## src/rtl/ecall_service_unit_pkg.sv

```systemverilog
// Shared definitions for the ECALL/EBREAK service engine: service codes,
// FSM state encoding and the switch-read extension helper.
package ecall_service_unit_pkg;

    typedef enum logic [2:0] {
        ST_IDLE       = 3'd0,
        ST_WAIT_PRINT = 3'd1,
        ST_WAIT_READ  = 3'd2,
        ST_BREAK      = 3'd3,
        ST_HALT       = 3'd4,
        ST_DONE       = 3'd5
    } state_t;

    // Service codes carried in a7; compared after zero-extension to 32 bits.
    localparam logic [31:0] EOP_PRINT_INT = 32'd1;
    localparam logic [31:0] EOP_PRINT_HEX = 32'd34;
    localparam logic [31:0] EOP_READ_INT  = 32'd5;
    localparam logic [31:0] EOP_READ_CHAR = 32'd12;
    localparam logic [31:0] EOP_EXIT      = 32'd10;

    // Widest register the read helper can produce; the top truncates to DATA_W.
    localparam int EXT_W = 64;

    function automatic logic is_print(input logic [31:0] op);
        return (op == EOP_PRINT_INT) || (op == EOP_PRINT_HEX);
    endfunction

    function automatic logic is_read(input logic [31:0] op);
        return (op == EOP_READ_INT) || (op == EOP_READ_CHAR);
    endfunction

    function automatic logic is_exit(input logic [31:0] op);
        return op == EOP_EXIT;
    endfunction

    function automatic logic is_known(input logic [31:0] op);
        return is_print(op) || is_read(op) || is_exit(op);
    endfunction

    // READ_CHAR zero-extends the low byte; READ_INT sign-extends the
    // sw_w-bit switch value.
    function automatic logic [EXT_W-1:0] extend_read(input logic [EXT_W-1:0] sw,
                                                     input int sw_w,
                                                     input logic is_char);
        logic [EXT_W-1:0] upper_mask;
        logic             sign;
        logic [EXT_W-1:0] res;
        upper_mask = {EXT_W{1'b1}} << sw_w;
        sign       = |(sw & ({{(EXT_W-1){1'b0}}, 1'b1} << (sw_w - 1)));
        if (is_char)
            res = {{(EXT_W-8){1'b0}}, sw[7:0]};
        else if (sign)
            res = sw | upper_mask;
        else
            res = sw & ~upper_mask;
        return res;
    endfunction

endpackage

```

## src/rtl/ecall_service_unit_edge_detect.sv

```systemverilog
// One-bit registered rising-edge detector. A level already high when the
// detector starts watching gives no edge until it drops and rises again.
module ecall_service_unit_edge_detect (
    input  logic clk,
    input  logic rst,
    input  logic d,
    output logic rise
);

    logic prev_q;

    // Remember last cycle's level.
    always_ff @(posedge clk) begin
        if (rst)
            prev_q <= 1'b0;
        else
            prev_q <= d;
    end

    assign rise = d & ~prev_q;

endmodule

```

## src/rtl/ecall_service_unit.sv

```systemverilog
// ECALL/EBREAK service engine: stalls the single-cycle core while a print,
// read, breakpoint or exit waits on the board I/O, then releases it for one
// DONE cycle (with a0 write-back for reads).
module ecall_service_unit #(
    parameter int DATA_W      = 32,
    parameter int EOP_W       = 12,
    parameter int SW_W        = 16,
    parameter int HOLD_CYCLES = 0,
    parameter int CNT_W       = 32
) (
    input  logic              clk,
    input  logic              rst,
    input  logic              ecall_req,
    input  logic              ebreak_req,
    input  logic [EOP_W-1:0]  eop,
    input  logic [DATA_W-1:0] arg,
    input  logic [SW_W-1:0]   sw_in,
    input  logic              confirm,
    output logic              stall,
    output logic              reg_wen,
    output logic [DATA_W-1:0] reg_wdata,
    output logic [DATA_W-1:0] disp_data,
    output logic              disp_hex,
    output logic              disp_valid,
    output logic              halted,
    output logic              in_break,
    output logic              illegal_op
);

    import ecall_service_unit_pkg::*;

    // Counter is loaded so that WAIT_PRINT lasts HOLD_CYCLES cycles; with the
    // request cycle that gives HOLD_CYCLES+1 stalled cycles.
    localparam logic [CNT_W-1:0] CNT_LOAD = (HOLD_CYCLES == 0) ? '0 : CNT_W'(HOLD_CYCLES - 1);

    state_t            state_q, state_n;
    logic [31:0]       eop_w;
    logic [31:0]       op_q;
    logic [CNT_W-1:0]  cnt_q;
    logic              cfm_rise;
    logic              hold_expired;

    assign eop_w        = 32'(eop);
    assign hold_expired = (HOLD_CYCLES != 0) && (cnt_q == '0);

    ecall_service_unit_edge_detect u_cfm_edge (
        .clk  (clk),
        .rst  (rst),
        .d    (confirm),
        .rise (cfm_rise)
    );

    // FSM state register.
    always_ff @(posedge clk) begin
        if (rst)
            state_q <= ST_IDLE;
        else
            state_q <= state_n;
    end

    // Next-state logic: ebreak beats ecall; unknown codes stay in IDLE.
    always_comb begin
        state_n = state_q;
        case (state_q)
            ST_IDLE: begin
                if (ebreak_req)
                    state_n = ST_BREAK;
                else if (ecall_req) begin
                    if (is_print(eop_w))
                        state_n = ST_WAIT_PRINT;
                    else if (is_read(eop_w))
                        state_n = ST_WAIT_READ;
                    else if (is_exit(eop_w))
                        state_n = ST_HALT;
                end
            end
            ST_WAIT_PRINT: if (cfm_rise || hold_expired) state_n = ST_DONE;
            ST_WAIT_READ:  if (cfm_rise) state_n = ST_DONE;
            ST_BREAK:      if (cfm_rise) state_n = ST_DONE;
            ST_HALT:       state_n = ST_HALT;
            ST_DONE:       state_n = ST_IDLE;
            default:       state_n = ST_IDLE;
        endcase
    end

    // Outputs decoded from the current state; only IDLE looks at the request.
    always_comb begin
        stall    = 1'b1;
        reg_wen  = 1'b0;
        halted   = 1'b0;
        in_break = 1'b0;
        case (state_q)
            ST_IDLE:  stall = ebreak_req | (ecall_req & is_known(eop_w));
            ST_DONE: begin
                stall   = 1'b0;
                reg_wen = is_read(op_q);
            end
            ST_HALT:  halted = 1'b1;
            ST_BREAK: in_break = 1'b1;
            default:  stall = 1'b1;
        endcase
    end

    // Service datapath: latched op, display registers, hold counter,
    // switch sample and the illegal-code pulse.
    always_ff @(posedge clk) begin
        if (rst) begin
            op_q       <= '0;
            cnt_q      <= '0;
            disp_data  <= '0;
            disp_hex   <= 1'b0;
            disp_valid <= 1'b0;
            reg_wdata  <= '0;
            illegal_op <= 1'b0;
        end else begin
            illegal_op <= 1'b0;
            case (state_q)
                ST_IDLE: begin
                    if (ebreak_req)
                        op_q <= '0;
                    else if (ecall_req) begin
                        op_q <= eop_w;
                        if (is_print(eop_w)) begin
                            disp_data  <= arg;
                            disp_hex   <= (eop_w == EOP_PRINT_HEX);
                            disp_valid <= 1'b1;
                            cnt_q      <= CNT_LOAD;
                        end
                        if (!is_known(eop_w))
                            illegal_op <= 1'b1;
                    end
                end
                ST_WAIT_PRINT: begin
                    if (cnt_q != '0)
                        cnt_q <= cnt_q - 1'b1;
                end
                ST_WAIT_READ: begin
                    if (cfm_rise)
                        reg_wdata <= DATA_W'(extend_read(EXT_W'(sw_in), SW_W,
                                                         op_q == EOP_READ_CHAR));
                end
                default: ;
            endcase
        end
    end

endmodule
```

## config.mk

```make
export PLATFORM = ihp-sg13g2
export DESIGN_NAME = ecall_service_unit
export DESIGN_NICKNAME = d
export VERILOG_FILES = /design/src/rtl/ecall_service_unit_pkg.sv /design/src/rtl/ecall_service_unit_edge_detect.sv /design/src/rtl/ecall_service_unit.sv
export SDC_FILE = /design/constraint.sdc
export NUM_CORES = 1
export LEC_CHECK = 0
export BUFFER_PORTS_ARGS = -buffer_cell sg13g2_buf_2
export CORE_MARGIN = 20
export CORE_UTILIZATION = 30
export DETAILED_ROUTE_END_ITERATION = 6
export PLACE_DENSITY_LB_ADDON = 0.05
export RECOVER_POWER = 50
export SYNTH_ARGS = -nofsm -noshare
export SYNTH_HDL_FRONTEND = slang
export SYNTH_HIERARCHICAL = 1
export SYNTH_SLANG_ARGS = --single-unit
```

## constraint.sdc

```tcl
create_clock -name clk -period 2.6 [get_ports clk]
set_clock_uncertainty 0.1 [all_clocks]
set_input_delay 0.65 -clock clk [delete_from_list [all_inputs] [get_ports clk]]
set_output_delay 0.65 -clock clk [all_outputs]
set_load 0.02 [all_outputs]
```

==> impl_metrics.env, run 1 <==
export IMPL_initial_core_util_pct=30.8
export IMPL_slowest_stage="nor4_1"
export IMPL_crit_top_cell="buf_2"
export IMPL_vdd_ir_drop_worst_mv=7.57
export IMPL_fmax_ghz=0.443
export IMPL_seq_area_um2=3280
export IMPL_first_iter_violations=123
export IMPL_area_growth_synth_to_final_pct=35.7
export IMPL_io_pins=136
export IMPL_antenna_found_initial=0
export IMPL_gp_congestion=0.553
export IMPL_final_common_cell="buf_1"
export IMPL_nWellTaps=0
export IMPL_min_path_cells=2
export IMPL_syn_avg_cell_area_um2=17.6
export IMPL_wirelength_metal2_um=6990
export IMPL_finalSetupViolations=0
export IMPL_gr_total_overflow=0
export IMPL_drc_errors=0
export IMPL_tns_ns=0
export IMPL_power_frac_comb_pct=10.4
export IMPL_r2r_cells=7
export IMPL_clkTransAtPathRegs_ns=0.03
export IMPL_highest_layer="Metal4"
export IMPL_instances_no_fill=576
export IMPL_final_max_slew_viol_count=0
export IMPL_p_int_uw=2530
export IMPL_rows=37
export IMPL_max_clock_path_buffers=2
export IMPL_wl_per_cell_um=24.4
export IMPL_cts_sinks=67
export IMPL_worst_pin_slew_ns=0.338
export IMPL_start_kind="input pin"
export IMPL_end_kind="output port"
export IMPL_die_area_um2=33600
export IMPL_cts_setup_buffers=0
export IMPL_maxCapViolations=0
export IMPL_dp_hpwl_um=11600
export IMPL_synth_area_leader_cell="dfrbpq_1"
export IMPL_vias_per_cell=4.99
export IMPL_hold_path_class="reg2reg"
export IMPL_min_period_ns=2.25
export IMPL_synth_top_area_share_pct=53.3
export IMPL_grt_usage_pct=5.78
export IMPL_layout_common_cells="87 x buf_1, 81 x buf_2, 67 x dfrbpq_1, 67 x tiehi, 55 x nand2_1"
export IMPL_cp_max_fo=3
export IMPL_numPortBuffers=135
export IMPL_min_period_over_period_pct=86.7
export IMPL_critPathMaxStageDelay_ns=0.22
export IMPL_synth_area_top_cells="dfrbpq_1 53%, a21oi_2 7.3%, nand2_1 6.5%, nand2_2 5.3%, a22oi_1 4.1%"
export IMPL_core_um2=20000
export IMPL_cp_cell_sequence="buf_2 > nor4_1 > nand3_1 > nand2b_1 > a22oi_1 > buf_2"
export IMPL_multi_input_area_um2=2350
export IMPL_clkPwrFrac_pct=41.9
export IMPL_tritoncts="built"
export IMPL_cts_buffers=17
export IMPL_status="finished with violations"
export IMPL_yosys_warnings=4
export IMPL_wl_metal3_um=6950
export IMPL_antenna_left=0
export IMPL_drive_gt1_share_pct=28.0
export IMPL_wl_um=14100
export IMPL_ys_flop_type="dfrbpq_1"
export IMPL_p_sw_share_pct=19.5
export IMPL_chipWidth_um=183
export IMPL_worstPathRequired_ns=1.85
export IMPL_routed_wl_metal4_um=127
export IMPL_powerDensity_nw_per_um2=376
export IMPL_clockRootBuffer="buf_8"
export IMPL_p_leak_uw=0.765
export IMPL_cts_resized=0
export IMPL_seq_power_share_pct=47.7
export IMPL_p_switching_uw=613
export IMPL_violations="max-fanout violations"
export IMPL_rsz0062_at_grt="false"
export IMPL_relSlewSlack_pct=86.5
export IMPL_postCtsHoldBufs=0
export IMPL_insertedDiodeCount=0
export IMPL_drv_fanout=1
export IMPL_grt_pass1_vias=3291
export IMPL_ys_seq_area_share_pct=53.3
export IMPL_ys_types=29
export IMPL_grt_max_degree=17
export IMPL_synth_seq_cells=67
export IMPL_fp_dieH_um=183
export IMPL_n_fill_cell=1291
export IMPL_netlist_area_um2=6160
export IMPL_routed_via_count=2876
export IMPL_hold_viol=0
export IMPL_insertion_delay_ns=0.29
export IMPL_cp_arrival_ns=1.50
export IMPL_htree_levels=4
export IMPL_dr_pass1_iters=4
export IMPL_syn_instance_count=350
export IMPL_placed_cells=546
export IMPL_grt_pass1_wl_um=21600
export IMPL_criticalPathCategory="in2out"
export IMPL_fin_nets=630
==> Yosys cell counts (4+ instances only) <==
master and n:
nand2_1 55, buf_1 28, nand3_1 4, nor2b_1 8, inv_1 6, nor3_1 6, dfrbpq_1 67, buf_4 4
nor2_1 26, and4_1 4, a21oi_1 19, a21oi_2 31, nand2_2 30, nand4_1 4, o21ai_1 7, and2_1 6
a22oi_1 23
==> power by group through the flow <==
stage	Clock (uW)	Combinational [uW]	Sequential [uW]
detailed placement	0	334	1510
floorplan	0	218	1520
finish	1320	328	1500
global route	1390	366	1500
global placement	0	335	1510
CTS	1350	335	1500
==> final timing paths <==
check | from | to | slack (ns)
setup / recovery | eop[10] | stall | 0.35
setup reg to reg | state_q[2] | disp_data[12] | 0.86
hold / removal | reg_wdata[7] | reg_wdata[7] | 0.19
hold reg to reg | reg_wdata[7] | reg_wdata[7] | 0.19
==> through the flow <==
step                      cell area, um^2  utilization, %  setup WS (ns)  total power, uW  hold WS (ns)
final                                8360            41.8          0.345             3140         0.193
after global routing                 8360            41.8          0.253             3260         0.208
after CTS                            8480            42.4          0.329             3190         0.195
after detailed placement             7660            38.3          0.337             1850         0.188
after global placement               7660            38.3          0.315             1850         0.181
after floorplan                      6630               -          0.570             1730         0.179
==> logic make-up (layout without fill, tap and decap cells) <==
family / Yosys count / after routing / share of synthesized area [%]
buf+inv: 44 / 205 / 8.13
other cells: 2 / 67 / 0.236
flops: 67 / 67 / 53.3
simple gates: 151 / 151 / 21.7
xor+xnor: 3 / 3 / 0.707
compound gates: 82 / 82 / 15.6
mux: 1 / 1 / 0.295
==> layout make-up <==
| class | count | share of cell area, % |
|---|---|---|
| inverter | 6 | 0.391 |
| clock inverter | 13 | 0.847 |
| multi-input combinational | 237 | 28.1 |
| sequential | 67 | 39.3 |
| clock buffer | 17 | 8.96 |
| tie | 67 | 5.82 |
| timing repair buffer | 169 | 16.6 |
==> sequential cells by signal (all words and copies together), names as in the netlist <==
| name | count |
|---|---|
| reg_wdata | 16 |
| u_cfm_edge/prev_q | 1 |
| disp_hex | 1 |
| op_q | 12 |
| disp_valid | 1 |
| disp_data | 32 |
| illegal_op | 1 |
| state_q | 3 |
==> per-layer routing <==
layer / vias up / GRT usage, %
Metal5: - / 0
Metal4: 0 / 0
Metal3: 20 / 9.98
Metal2: 1264 / 13.5
Metal1: 1592 / -
==> worst max-delay path: cells and delay by family <==
| family | cells | cell delay (ns) |
|---|---|---|
| buffers and inverters | 2 | 0.20 |
| AND/OR/NAND/NOR | 3 | 0.56 |
| AO/OA/AOI/OAI | 1 | 0.09 |
Note: power is estimated with default switching activity, not from simulation.
==> run 2, diff against run 1 <==
--- a/config.mk
+++ b/config.mk
@@ -8,10 +8,10 @@
 export BUFFER_PORTS_ARGS = -buffer_cell sg13g2_buf_2
 export CORE_MARGIN = 20
 export CORE_UTILIZATION = 30
+export CTS_BUF_LIST = sg13g2_buf_16
 export DETAILED_ROUTE_END_ITERATION = 6
 export PLACE_DENSITY_LB_ADDON = 0.05
 export RECOVER_POWER = 50
 export SYNTH_ARGS = -nofsm -noshare
 export SYNTH_HDL_FRONTEND = slang
-export SYNTH_HIERARCHICAL = 1
 export SYNTH_SLANG_ARGS = --single-unit
==> run 2 against run 1 <==
Global-route usage increased by 0.10 points; clock power about the same; synthesized cell count decreased by 1.7%; flip-flop and latch count unchanged; combinational power about the same; non-clock buffer count unchanged; total power increased by 0.75%; core utilization increased by 1.5 points; the flow still finishes with violations (max-fanout violations); die area decreased by 0.95%; register-to-register slack got worse by 0.07 ns.
==> impl_metrics.env, run 2 <==
export IMPL_rr_endpoint="disp_data[13]"
export IMPL_antenna_left=0
export IMPL_vias_per_cell=4.89
export IMPL_clkTransAtPathRegs_ns=0.02
export IMPL_grt_pass1_wl_um=21400
export IMPL_rsz0062_at_grt="false"
export IMPL_cts_resized=0
export IMPL_hold_path_class="reg2reg"
export IMPL_cts_sinks=67
export IMPL_status="finished with violations"
export IMPL_gr_total_overflow=0
export IMPL_final_max_slew_viol_count=0
export IMPL_numPortBuffers=135
export IMPL_drc_errors=0
export IMPL_die_area_um2=33300
export IMPL_whs_ns=0.185
export IMPL_violations="max-fanout violations"
export IMPL_synth_compound_area_share_pct=15.5
export IMPL_fp_dieH_um=182
export IMPL_p_total_uw=3170
export IMPL_largest_register_ffs=32
export IMPL_cts_setup_buffers=0
export IMPL_end_kind="output port"
export IMPL_netlist_area_um2=6090
export IMPL_reg_top3="disp_data: 32 flops, reg_wdata: 16 flops, op_q: 12 flops"
export IMPL_wl_um=14200
export IMPL_relSlewSlack_pct=85.0
export IMPL_hold_viol=0
export IMPL_powerDensity_nw_per_um2=379
export IMPL_yosys_warnings=1
export IMPL_wl_metal3_um=6770
export IMPL_area_growth_synth_to_final_pct=37.4
export IMPL_fmax_ghz=0.423
export IMPL_dp_hpwl_um=11400
export IMPL_synth_mux_area_fraction_pct=0
export IMPL_chipWidth_um=182
export IMPL_syn_instance_count=344
export IMPL_clockRootBuffer="buf_16"
export IMPL_layout_common_cells="92 x buf_1, 74 x buf_2, 67 x dfrbpq_1, 67 x tiehi, 53 x nand2_1"
export IMPL_yosys_area_share_simple_pct=21.9
export IMPL_max_clock_path_buffers=2
export IMPL_use_metal4_pct=0
export IMPL_yosysMostFrequentCell="dfrbpq_1"
export IMPL_io_pins=136
export IMPL_synth_common_cells="67 x dfrbpq_1, 53 x nand2_1, 31 x buf_1"
export IMPL_syn_avg_cell_area_um2=17.7
export IMPL_worst_r2r_setup_slack_ns=0.79
export IMPL_grt_max_degree=17
export IMPL_core_um2=19300
export IMPL_globalRoutemetal2Util_pct=13.9
export IMPL_multi_input_area_um2=2310
export IMPL_synth_xor_area_share_pct=0.716
export IMPL_synth_area_leader_cell="dfrbpq_1"
export IMPL_ys_types=33
export IMPL_hold_end="disp_valid"
export IMPL_drive_gt1_share_pct=27.4
export IMPL_placed_cells=540
export IMPL_htree_levels=4
export IMPL_min_path_cells=2
export IMPL_worst_pin_slew_ns=0.375
export IMPL_tns_ns=0
export IMPL_routed_wl_metal4_um=30
export IMPL_start_kind="input pin"
export IMPL_ys_flop_type="dfrbpq_1"
export IMPL_dr_pass1_iters=4
export IMPL_criticalPathCategory="in2out"
export IMPL_r2r_cells=6
export IMPL_min_period_ns=2.36
export IMPL_antenna_found_initial=0
export IMPL_nWellTaps=0
export IMPL_insertion_delay_ns=0.22
export IMPL_drv_fanout=1
export IMPL_final_common_cell="buf_1"
export IMPL_postCtsHoldBufs=0
export IMPL_cts_buffers=17
export IMPL_n_fill_cell=1247
export IMPL_regMostFlops="disp_data"
export IMPL_first_iter_violations=62
export IMPL_worstPathRequired_ns=1.85
export IMPL_fin_nets=624
export IMPL_maxCapViolations=0
export IMPL_gp_congestion=0.560
export IMPL_synth_area_top_cells="dfrbpq_1 54%, a21oi_2 7.2%, nand2_1 6.3%, nand2_2 5.4%, a22oi_1 3.9%"
export IMPL_grt_pass1_vias=3129
export IMPL_instances_no_fill=570
export IMPL_synth_comb_area_leader="simple AND/OR/NAND/NOR gates"
export IMPL_grt_usage_pct=5.89
export IMPL_busiest_layer="Metal2"
export IMPL_synth_top_area_share_pct=53.9
export IMPL_ys_seq_area_share_pct=53.9
export IMPL_tritoncts="built"
export IMPL_min_delay_start="disp_valid"
export IMPL_routed_via_count=2789
export IMPL_min_period_over_period_pct=90.8
export IMPL_initial_core_util_pct=31.5
export IMPL_metal3_usage_pct=10.1
export IMPL_rows=36
export IMPL_cp_max_fo=7
export IMPL_finalSetupViolations=0
export IMPL_cp_arrival_ns=1.61
export IMPL_wirelength_metal2_um=7410
export IMPL_insertedDiodeCount=0
export IMPL_vdd_ir_drop_worst_mv=5.28
export IMPL_seq_area_um2=3280
export IMPL_p_leak_uw=0.723
export IMPL_reg2reg_from="state_q[2]"
export IMPL_wl_per_cell_um=24.9
export IMPL_synth_seq_cells=67
[run 2: cell count changes in the layout (fill, tap and decap cells not counted), moves of 2 or more]
cell,before,now
buf_2,81,74
and2_1,6,1
buf_1,87,92
nor2b_1,9,4
a21o_1,2,4
a21oi_1,19,17
nand2_1,55,53
nand3b_1,0,2
or3_1,0,2
xnor2_1,0,2
xor2_1,3,1
[run 2: worst max path at each step]
| stage | slack [ns] | cells past startpoint | end | from |
|---|---|---|---|---|
| after floorplan | 0.47 | 4 | stall | eop[10] |
| after global placement | 0.28 | 7 | stall | eop[0] |
| after detailed placement | 0.24 | 7 | stall | eop[0] |
| after CTS | 0.24 | 7 | stall | eop[0] |
| after global routing | 0.14 | 7 | stall | eop[0] |
| final | 0.24 | 7 | stall | eop[0] |
[run 2: layout make-up]
type	instances	share of cell area, %
Clock buffer	17	9.23
Clock inverter	13	0.847
Inverter	7	0.456
Multi-Input combinational cell	230	27.6
Sequential cell	67	39.3
Tie cell	67	5.82
Timing Repair Buffer	169	16.8
[run 2: report_power, final]
part | internal [uW] | total, uW | switching (uW)
Clock | 956 | 1340 | 379
Sequential | 1470 | 1500 | 25.3
Combinational | 118 | 331 | 213
Total | 2550 | 3170 | 618
[run 2: logic make-up after synthesis]
kind of cell / after synthesis
compound gates: 80
xor+xnor: 3
buf+inv: 46
flops: 67
other cells: 1
simple gates: 147
[run 2: through the flow]
| step | util (%) | setup WS, ns | cell area (um^2) |
|---|---|---|---|
| after global placement | 39.5 | 0.276 | 7640 |
| after floorplan | - | 0.469 | 6560 |
| after CTS | 43.9 | 0.240 | 8480 |
| final | 43.2 | 0.238 | 8360 |
| after global routing | 43.2 | 0.139 | 8360 |
| after detailed placement | 39.5 | 0.242 | 7640 |
[run 2: routing by layer]
metal	vias up	part of all wire, %
Metal4	0	0.21
Metal1	1586	-
Metal3	9	48
Metal5	-	0
Metal2	1194	52
[run 2: critical path: stages]
cell	delay, ns
buf_2	0.09
nand3b_1	0.13
nor3_1	0.22
or3_1	0.17
nand3_1	0.09
a22oi_1	0.12
buf_2	0.14
